[config.mk]
export PLATFORM = ihp-sg13g2
export DESIGN_NAME = alu_exec_stage
export DESIGN_NICKNAME = d
export VERILOG_FILES = /design/src/rtl/alu_pkg.sv /design/src/rtl/alu_func_comb.sv /design/src/rtl/alu_exec_stage.sv
export SDC_FILE = /design/constraint.sdc
export NUM_CORES = 1
export LEC_CHECK = 0
export BUFFER_PORTS_ARGS = -buffer_cell sg13g2_buf_2
export CORE_AREA = 20 20 221 184
export CTS_CLUSTER_DIAMETER = 100
export DETAILED_ROUTE_END_ITERATION = 6
export DIE_AREA = 0 0 241 204
export HOLD_SLACK_MARGIN = 0.1
export PLACE_DENSITY = 0.88
export SYNTH_ARGS = -nofsm -noshare
export SYNTH_HDL_FRONTEND = slang
export SYNTH_HIERARCHICAL = 1
export SYNTH_SLANG_ARGS = --single-unit
[constraint.sdc]
create_clock -name clk -period 3.8 [get_ports clk]
set_input_delay 0.57 -clock clk [delete_from_list [all_inputs] [get_ports clk]]
set_output_delay 0.57 -clock clk [all_outputs]
set_load 0.005 [all_outputs]
[src/rtl/alu_pkg.sv]
// Shared opcode encoding, flag bit positions and skid-buffer state encoding for the ALU execute stage.
package alu_pkg;

    typedef enum logic [2:0] {
        OP_NOT   = 3'd0,
        OP_AND   = 3'd1,
        OP_OR    = 3'd2,
        OP_XOR   = 3'd3,
        OP_ADD   = 3'd4,
        OP_SUB   = 3'd5,
        OP_NEG   = 3'd6,
        OP_PASSB = 3'd7
    } alu_op_e;

    localparam int FLAG_Z = 3;
    localparam int FLAG_N = 2;
    localparam int FLAG_C = 1;
    localparam int FLAG_V = 0;

    typedef enum logic [1:0] {
        ST_EMPTY = 2'd0,
        ST_ONE   = 2'd1,
        ST_FULL  = 2'd2
    } skid_state_e;

endpackage

[src/rtl/alu_func_comb.sv]
// ALU result and {Z,N,C,V} flag generator; NEG is built from the complement of a plus one.
// Latency: purely combinational.
// Backpressure: none, the enclosing stage decides when results are captured.
module alu_func_comb
    import alu_pkg::*;
#(
    parameter int WIDTH = 32,
    parameter int OP_W  = 3
) (
    input  logic [OP_W-1:0]  op,
    input  logic [WIDTH-1:0] a,
    input  logic [WIDTH-1:0] b,
    output logic [WIDTH-1:0] result,
    output logic [3:0]       flags
);

    localparam logic [WIDTH-1:0] ONE     = {{(WIDTH-1){1'b0}}, 1'b1};
    localparam logic [WIDTH-1:0] MIN_NEG = {1'b1, {(WIDTH-1){1'b0}}};

    alu_op_e          op_e;
    logic [WIDTH-1:0] not_a;
    logic [WIDTH-1:0] neg_a;
    logic [WIDTH:0]   sum;
    logic [WIDTH:0]   diff;
    logic             carry;
    logic             ovf;

    assign op_e  = alu_op_e'(op);
    assign not_a = ~a;
    assign neg_a = not_a + ONE;
    assign sum   = {1'b0, a} + {1'b0, b};
    // Top bit of a + ~b + 1 is the no-borrow indication (a >= b unsigned).
    assign diff  = {1'b0, a} + {1'b0, ~b} + {{WIDTH{1'b0}}, 1'b1};

    always_comb begin
        result = '0;
        carry  = 1'b0;
        ovf    = 1'b0;
        case (op_e)
            OP_NOT: result = not_a;
            OP_AND: result = a & b;
            OP_OR:  result = a | b;
            OP_XOR: result = a ^ b;
            OP_ADD: begin
                result = sum[WIDTH-1:0];
                carry  = sum[WIDTH];
                ovf    = (a[WIDTH-1] == b[WIDTH-1]) && (sum[WIDTH-1] != a[WIDTH-1]);
            end
            OP_SUB: begin
                result = diff[WIDTH-1:0];
                carry  = diff[WIDTH];
                ovf    = (a[WIDTH-1] != b[WIDTH-1]) && (diff[WIDTH-1] != a[WIDTH-1]);
            end
            OP_NEG: begin
                result = neg_a;
                carry  = (a == '0);
                ovf    = (a == MIN_NEG);
            end
            default: result = b;
        endcase
    end

    always_comb begin
        flags         = '0;
        flags[FLAG_Z] = (result == '0);
        flags[FLAG_N] = result[WIDTH-1];
        flags[FLAG_C] = carry;
        flags[FLAG_V] = ovf;
    end

endmodule

[src/rtl/alu_exec_stage.sv]
// Registered ALU execute stage feeding writeback through a main register plus one skid register.
// Latency: 1 cycle from accept to out_valid when empty; 1 result/cycle with out_ready high.
// Backpressure: in_ready (registered) drops only when the skid register holds data.
module alu_exec_stage
    import alu_pkg::*;
#(
    parameter int WIDTH = 32,
    parameter int OP_W  = 3
) (
    input  logic             clk,
    input  logic             rst,
    input  logic             in_valid,
    output logic             in_ready,
    input  logic [OP_W-1:0]  in_op,
    input  logic [WIDTH-1:0] in_a,
    input  logic [WIDTH-1:0] in_b,
    output logic             out_valid,
    input  logic             out_ready,
    output logic [WIDTH-1:0] out_result,
    output logic [3:0]       out_flags
);

    skid_state_e      state;
    logic             accept;
    logic [WIDTH-1:0] fn_result;
    logic [3:0]       fn_flags;
    logic [WIDTH-1:0] skid_result;
    logic [3:0]       skid_flags;

    alu_func_comb #(
        .WIDTH (WIDTH),
        .OP_W  (OP_W)
    ) u_func (
        .op     (in_op),
        .a      (in_a),
        .b      (in_b),
        .result (fn_result),
        .flags  (fn_flags)
    );

    assign accept = in_valid && in_ready;

    // out_result/out_flags are the main register itself, so they cannot move while stalled.
    always_ff @(posedge clk) begin
        if (rst) begin
            state       <= ST_EMPTY;
            out_valid   <= 1'b0;
            in_ready    <= 1'b0;
            out_result  <= '0;
            out_flags   <= '0;
            skid_result <= '0;
            skid_flags  <= '0;
        end else begin
            case (state)
                ST_EMPTY: begin
                    in_ready <= 1'b1;
                    if (accept) begin
                        out_result <= fn_result;
                        out_flags  <= fn_flags;
                        out_valid  <= 1'b1;
                        state      <= ST_ONE;
                    end
                end
                ST_ONE: begin
                    if (accept && !out_ready) begin
                        skid_result <= fn_result;
                        skid_flags  <= fn_flags;
                        in_ready    <= 1'b0;
                        state       <= ST_FULL;
                    end else if (accept) begin
                        out_result <= fn_result;
                        out_flags  <= fn_flags;
                    end else if (out_ready) begin
                        out_valid <= 1'b0;
                        state     <= ST_EMPTY;
                    end
                end
                ST_FULL: begin
                    if (out_ready) begin
                        out_result <= skid_result;
                        out_flags  <= skid_flags;
                        in_ready   <= 1'b1;
                        state      <= ST_ONE;
                    end
                end
                default: begin
                    out_valid <= 1'b0;
                    in_ready  <= 1'b0;
                    state     <= ST_EMPTY;
                end
            endcase
        end
    end

endmodule

==> summary.txt, run 1 <==
Yosys
  – Register bit total from synthesis: 76
  – Predominant post-synthesis flop cell: dfrbpq_1
  – Mean Syn Cell Area: 11.6 um2
  – Seq/Total Area, Yosys: 19.5%
  – Syn Inst Count: 1654
  – Post-Syn Area: 19100 um2
  – Synth warn: 4
  – Yosys top cell area share: 19.5%
  – Ranking of synthesized cells by area: dfrbpq_1 19%, o21ai_1 8.1%, nand2_1 7.4%, a21oi_1 6.8%, nor2_1 6.4%
  – Unique masters post-synth: 41
  – Cell taking the most area after synthesis: dfrbpq_1

Drt
  – Avg WL per Cell: 25.8 um
  – Via count: 12800
  – Initial DRC count: 1117
  – Router iterations before antenna repair: 5
  – Remaining DRCs: 0
  – Vias per cell: 6.86
  – Final wirelength: 48.2 mm
  – ANT nets after route: 0

Die
  – Die H: 204 um
  – Well Taps: 0
  – Die Wd: 241 um
  – Top Ports: 109
  – Die area: 49200 um2
  – Initial Utilization: 60.0%
  – Area of the core: 31900 um2
  – Row cnt: 42

Clock network
  – Setup Fix Bufs, Post-CTS: 0
  – H-tree level count: 4
  – CTS tree: built
  – CTS root buf: buf_8
  – # hold bufs at CTS: 0
  – Num CTS Buffers: 17
  – Reg clk slew, reported paths: 30 ps
  – Worst-Skew Late Latency: 300 ps
  – Clock sink total: 76
  – Clock buffer depth: 2
  – # resized after CTS: 0

Outcome
  – Violated checks: max-fanout violations
  – Outcome: finished, violations left

Cells and area
  – Final core utilization: 65.6%
  – Final layout net count: 1939
  – Commonest non-fill, non-tap cell in the layout: nand2_1
  – Final Non-Filler Cells: 1870
  – Most frequent cells in the layout: 196 x nand2_1, 189 x buf_1, 170 x o21ai_1
  – Inserted Diodes: 0
  – Share of cells above drive strength 1: 9.84%
  – Syn-to-layout area delta: 9.31%

Timing
  – Max frequency: 0.277 GHz
  – Slew headroom: 77.6%
  – Final hold violation count: 0
  – Slew @ Worst Pin: 562 ps
  – Max-fanout violation count: 1
  – RSZ-0062 raised after global routing: no
  – Period utilisation layout: 95.0%
  – Worst hold slack: 300 ps
  – Finish-stage setup viols: 0
  – Max-slew violations: 0
  – Final worst slack: 192 ps
  – Worst Skew: 6.68 ps
  – Period minus WS final: 3610 ps

Power and ir drop
  – Max VDD drop: 2380 uV
  – Static Leak: 779 nW
  – Power Density: 135 nW/um2

Worst setup path
  – Crit path DAT: 3770 ps
  – Setup crit start kind: input port
  – Stages on worst setup path: 21
  – CP Cell Sequence: buf_2, buf_1, inv_1, o21ai_1, nand3_1, and2_1, nand3_1, a221oi_1, a21oi_1, nor3_2, a21o_1, nand3_1, xnor2_1, a221oi_1, nand4_1, nor4_2, nand3b_1, nor4_2, mux2_1, a21oi_1, nor3_1
  – Crit-path max FO: 7
  – Worst R2R Path Depth: 8
  – CP max stage delay: 350 ps
  – Critical Path Slowest Stage Cell: a221oi_1
  – CP delay by family, top: simple AND/OR/NAND/NOR gates
  – Most used cell, CP: nand3_1
  – Setup crit end kind: flip-flop
  – CP Buf/Inv Count: 3
  – WP data required: 3960 ps
  – Crit path kind: input port to flip-flop

GRT
  – Largest net degree at the start of global routing: 17
  – Gr usage total: 12.5%
  – Vias in the first global route: 11800
  – Initial antenna violation count: 0
  – Global route overflow: 0
  – Wire length of the first global-routing pass: 75.1 mm

Min path
  – HP Class: flip-flop to flip-flop
  – Cell depth of the worst hold path: 2

Placed design
  – Port Buffers: 108
  – Gpl congestion: 0.552
  – DP Wirelength: 39.2 mm
  – Placed cells: 1846
  – Place WS: -19.7 ps

Flow run
  – Max-Cap Viols: 0
[tightest hold or removal path, stage by stage, from the launching register on]
cell,delay (ps)
dfrbpq_1,170
nand2_1,30
a21oi_1,50
[cell families (layout without fill, tap and decap cells)]
kind of cell	Yosys count	count (layout)	share of synthesized area (%)
and+or+nand+nor	760	760	34.7
AOI/OAI and AO/OA	481	481	26.0
buffers and inverters	249	390	12.0
DFF	76	76	19.5
muxes	52	52	5.07
xor gates and xnor gates	35	35	2.66
other	1	76	0.0380
[routing by layer]
metal	vias up	GRT usage [%]	wire, um
Metal1	6165	-	-
Metal2	5862	31.1	23000
Metal3	778	19.6	21200
Metal4	16	0.584	3890
Metal5	-	0	112
[path summary, 6_finish.rpt]
kind | startpoint | end | slack, ps
worst max-delay path | in_a[5] | out_flags[3] | 190
worst min-delay path | skid_result[25] | skid_result[25] | 300
worst max register to register | state[0] | out_flags[2] | 1970
worst min register to register | skid_result[25] | skid_result[25] | 300
[sequential cells by signal (all words and copies together) (netlist names)]
| name | count |
|---|---|
| out_flags | 4 |
| out_valid | 1 |
| state | 2 |
| skid_flags | 4 |
| in_ready | 1 |
| out_result | 32 |
| skid_result | 32 |
[layout make-up]
class,instances,area (um2)
Clock buffer,17,749
Clock inverter,4,21.8
Fill cell,1759,11000
Inverter,69,379
Multi-Input combinational cell,1328,13100
Sequential cell,76,3720
Tie cell,76,552
Timing Repair Buffer,300,2380
[report_power, final]
group	internal (mW)	switching [mW]
Clock	0.632	0.274
Combinational	0.292	0.476
Sequential	1.13	0.0128
Total	2.06	0.762
[stage by stage]
stage                     power (mW)  setup TNS [ps]  cell area [um2]
after CTS                       2.81               0            20900
after global placement          1.87               0            20100
after floorplan                 1.71               0            19700
after global routing            2.93               0            20900
final                           2.82               0            20900
after detailed placement        1.89           -19.7            20100
[cell usage after synthesis, types with 31 or more instances]
| cell | count |
|---|---|
| a21oi_1 | 143 |
| a21oi_2 | 31 |
| a221oi_1 | 40 |
| a22oi_1 | 71 |
| buf_1 | 113 |
| dfrbpq_1 | 76 |
| inv_1 | 67 |
| mux2_1 | 48 |
| nand2_1 | 196 |
| nand2b_1 | 75 |
| nand3_1 | 68 |
| nor2_1 | 169 |
| nor3_1 | 71 |
| o21ai_1 | 170 |
Power figures use the tool's default switching activity.
==> inputs of run 2 (changes only) <==
--- a/config.mk
+++ b/config.mk
@@ -8,8 +8,10 @@
 export BUFFER_PORTS_ARGS = -buffer_cell sg13g2_buf_2
 export CORE_AREA = 20 20 221 184
 export CTS_CLUSTER_DIAMETER = 100
+export CTS_CLUSTER_SIZE = 5
 export DETAILED_ROUTE_END_ITERATION = 6
 export DIE_AREA = 0 0 241 204
+export GPL_ROUTABILITY_DRIVEN = 0
 export HOLD_SLACK_MARGIN = 0.1
 export PLACE_DENSITY = 0.88
 export SYNTH_ARGS = -nofsm -noshare
==> constraint.sdc (replaced) <==
create_clock -name clk -period 3.6 [get_ports clk]
set_input_delay 0.54 -clock clk [delete_from_list [all_inputs] [get_ports clk]]
set_output_delay 0.54 -clock clk [all_outputs]
set_load 0.005 [all_outputs]
==> summary.txt, run 2 (same netlist as run 1, synthesis figures left out) <==
Timing
  – Max-fanout violation count: 1 (unchanged)
  – Max-slew violations: 0 (unchanged)
  – Period minus WS final: 3450 ps
  – Slew headroom: 83.7% (+6.1 points)
  – Worst Skew: 4.04 ps (-2.64 ps)
  – Worst hold slack: 298 ps (-1.87 ps)
  – Finish-stage setup viols: 0 (unchanged)
  – Max frequency: 0.290 GHz
  – Period utilisation layout: 95.9%
  – Final hold violation count: 0 (unchanged)
  – Slew @ Worst Pin: 410 ps (-152 ps)

Clock network
  – H-tree level count: 4 (unchanged)
  – CTS tree: built
  – Worst-Skew Late Latency: 290 ps (about the same)
  – Clock buffer depth: 2 (unchanged)
  – Num CTS Buffers: 17 (unchanged)
  – # hold bufs at CTS: 0 (unchanged)
  – CTS root buf: buf_8
  – Reg clk slew, reported paths: 30 ps (about the same)
  – Clock sink total: 76 (unchanged)

Drt
  – Avg WL per Cell: 25.9 um (+0.57%)
  – ANT nets after route: 0 (unchanged)
  – Final wirelength: 49.9 mm (+3.5%)
  – Vias per cell: 6.86 (about the same)
  – Initial DRC count: 1357 (+21%)
  – Router iterations before antenna repair: 5 (unchanged)
  – Via count: 13200 (+3.0%)
  – Remaining DRCs: 0 (unchanged)

Placed design
  – Area after DPL: 20500 um2 (+1.8%)
  – Port Buffers: 108 (unchanged)
  – Placed cells: 1893 (+2.5%)
  – DP Wirelength: 40.8 mm (+4.0%)

Worst setup path
  – Crit path DAT: 3610 ps (-160 ps)
  – CP Buf/Inv Count: 5 (+2)
  – WP data required: 3760 ps (-200 ps)
  – CP Cell Sequence: buf_2, nand2b_2, a221oi_1, buf_1, buf_1, buf_1, buf_1, or3_1, nor2_1, nor2_1, xnor2_1, o21ai_1, or4_1, nor3_1, nand4_1, or4_1, nor4_2, nand4_1, nor4_2, nand3b_1, nor4_2, mux2_1, a21oi_1, nor3_1
  – Setup crit start kind: input port
  – R2R setup slack: 1910 ps (-60 ps)
  – CP max stage delay: 250 ps (-100 ps)
  – Critical Path Slowest Stage Cell: or4_1
  – CP delay by family, top: simple AND/OR/NAND/NOR gates
  – Crit path kind: input port to flip-flop
  – Most used cell, CP: buf_1
  – Crit-path max FO: 6 (-1)
  – Setup crit end kind: flip-flop

Cells and area
  – Post-route cell area: 21300 um2 (+2.1%)
  – Final layout net count: 1994 (+2.8%)
  – Syn-to-layout area delta: 11.6%
  – Commonest non-fill, non-tap cell in the layout: buf_1
  – Fillcell total: 1743 (-0.91%)
  – Most frequent cells in the layout: 235 x buf_1, 196 x nand2_1, 170 x o21ai_1
  – Share of cells above drive strength 1: 10.1% (+0.24 points)
  – Top Registers: out_result: 32 flops, skid_result: 32 flops
  – Inserted Diodes: 0 (unchanged)
  – Final Non-Filler Cells: 1925 (+2.9%)

GRT
  – Largest net degree at the start of global routing: 17 (unchanged)
  – Wire length of the first global-routing pass: 77.5 mm (+3.2%)
  – Vias in the first global route: 12100 (+3.0%)
  – Gr usage total: 12.9% (+0.44 points)
  – Initial antenna violation count: 0 (unchanged)
  – Global route overflow: 0 (unchanged)

Die
  – Area of the core: 31900 um2 (unchanged)
  – Top Ports: 109 (unchanged)
  – Die Wd: 241 um (unchanged)
  – Row cnt: 42 (unchanged)
  – Die H: 204 um (unchanged)
  – Die area: 49200 um2 (unchanged)
  – Well Taps: 0 (unchanged)
  – Initial Utilization: 60.0% (unchanged)

Outcome
  – Outcome: finished, violations left
  – Violated checks: max-fanout violations

Power and ir drop
  – Max VDD drop: 6190 uV (+160%)
  – Static Leak: 759 nW (-2.5%)
  – Power Density: 140 nW/um2 (+4.0%)

Flow run
  – Max-Cap Viols: 0 (unchanged)

Min path
  – HP Class: flip-flop to flip-flop
-- run 2: cell types whose count changed in the layout (fill, tap and decap cells not counted), sizes merged --
cell,previous run,this run
buf,317,372
-- run 2: worst reg2reg max path, stage by stage, from the launching register on --
cell and delay (ps):
dfrbpq_1 240, nand2b_1 180, buf_1 250, buf_1 270, buf_1 270, mux2_2 240
a21oi_2 70, nor3_2 50
-- run 2: per-layer routing --
metal / global-route usage [%] / up-vias / routed length [um]
Metal5: 0.126 / - / 360
Metal4: 0.761 / 37 / 4890
Metal3: 20.3 / 932 / 21400
Metal2: 31.9 / 5963 / 23200
Metal1: - / 6279 / -
-- run 2: path summary, 6_finish.rpt --
kind | endpoint | depth (start not counted) | startpoint
worst min register to register | skid_result[24] | 2 | skid_result[24]
worst max register to register | out_result[30] | 7 | state[0]
worst min-delay path | skid_result[24] | 2 | skid_result[24]
worst max-delay path | out_flags[3] | 24 | in_a[0]
-- run 2: cell type report --
| class | instances | area, um2 | area share, % |
|---|---|---|---|
| clock buffers | 17 | 749 | 3.51 |
| multi-input cells | 1328 | 13100 | 61.4 |
| repair buffers | 355 | 2800 | 13.1 |
| inverters | 69 | 379 | 1.78 |
| tie cells | 76 | 552 | 2.59 |
| clock inverters | 4 | 21.8 | 0.102 |
| flip-flops and latches | 76 | 3720 | 17.5 |
-- run 2: what timing repair did --
item                                    in CTS  in global routing
resized for setup                            0                  1
setup buffers                                0                 11
endpoints found under the setup margin       0                  4
-- run 2: power breakdown --
part	switching [mW]	internal (mW)
logic	0.515	0.324
registers	0.0134	1.19
clock network	0.277	0.667
-- run 2: metrics by stage --
| step | power, mW | worst slack (ps) | utilization [%] | setup TNS (ps) |
|---|---|---|---|---|
| 3_5_place_dp | 2.02 | -83.0 | 64.2 | -131 |
| 5_1_grt | 3.11 | -67.4 | 67.0 | -98.2 |
| 4_1_cts | 2.98 | 210 | 66.7 | 0 |
| 3_3_place_gp | 1.99 | 18.7 | 64.2 | 0 |
| 2_1_floorplan | 1.81 | 440 | - | 0 |
| 6_report | 2.99 | 147 | 67.0 | 0 |
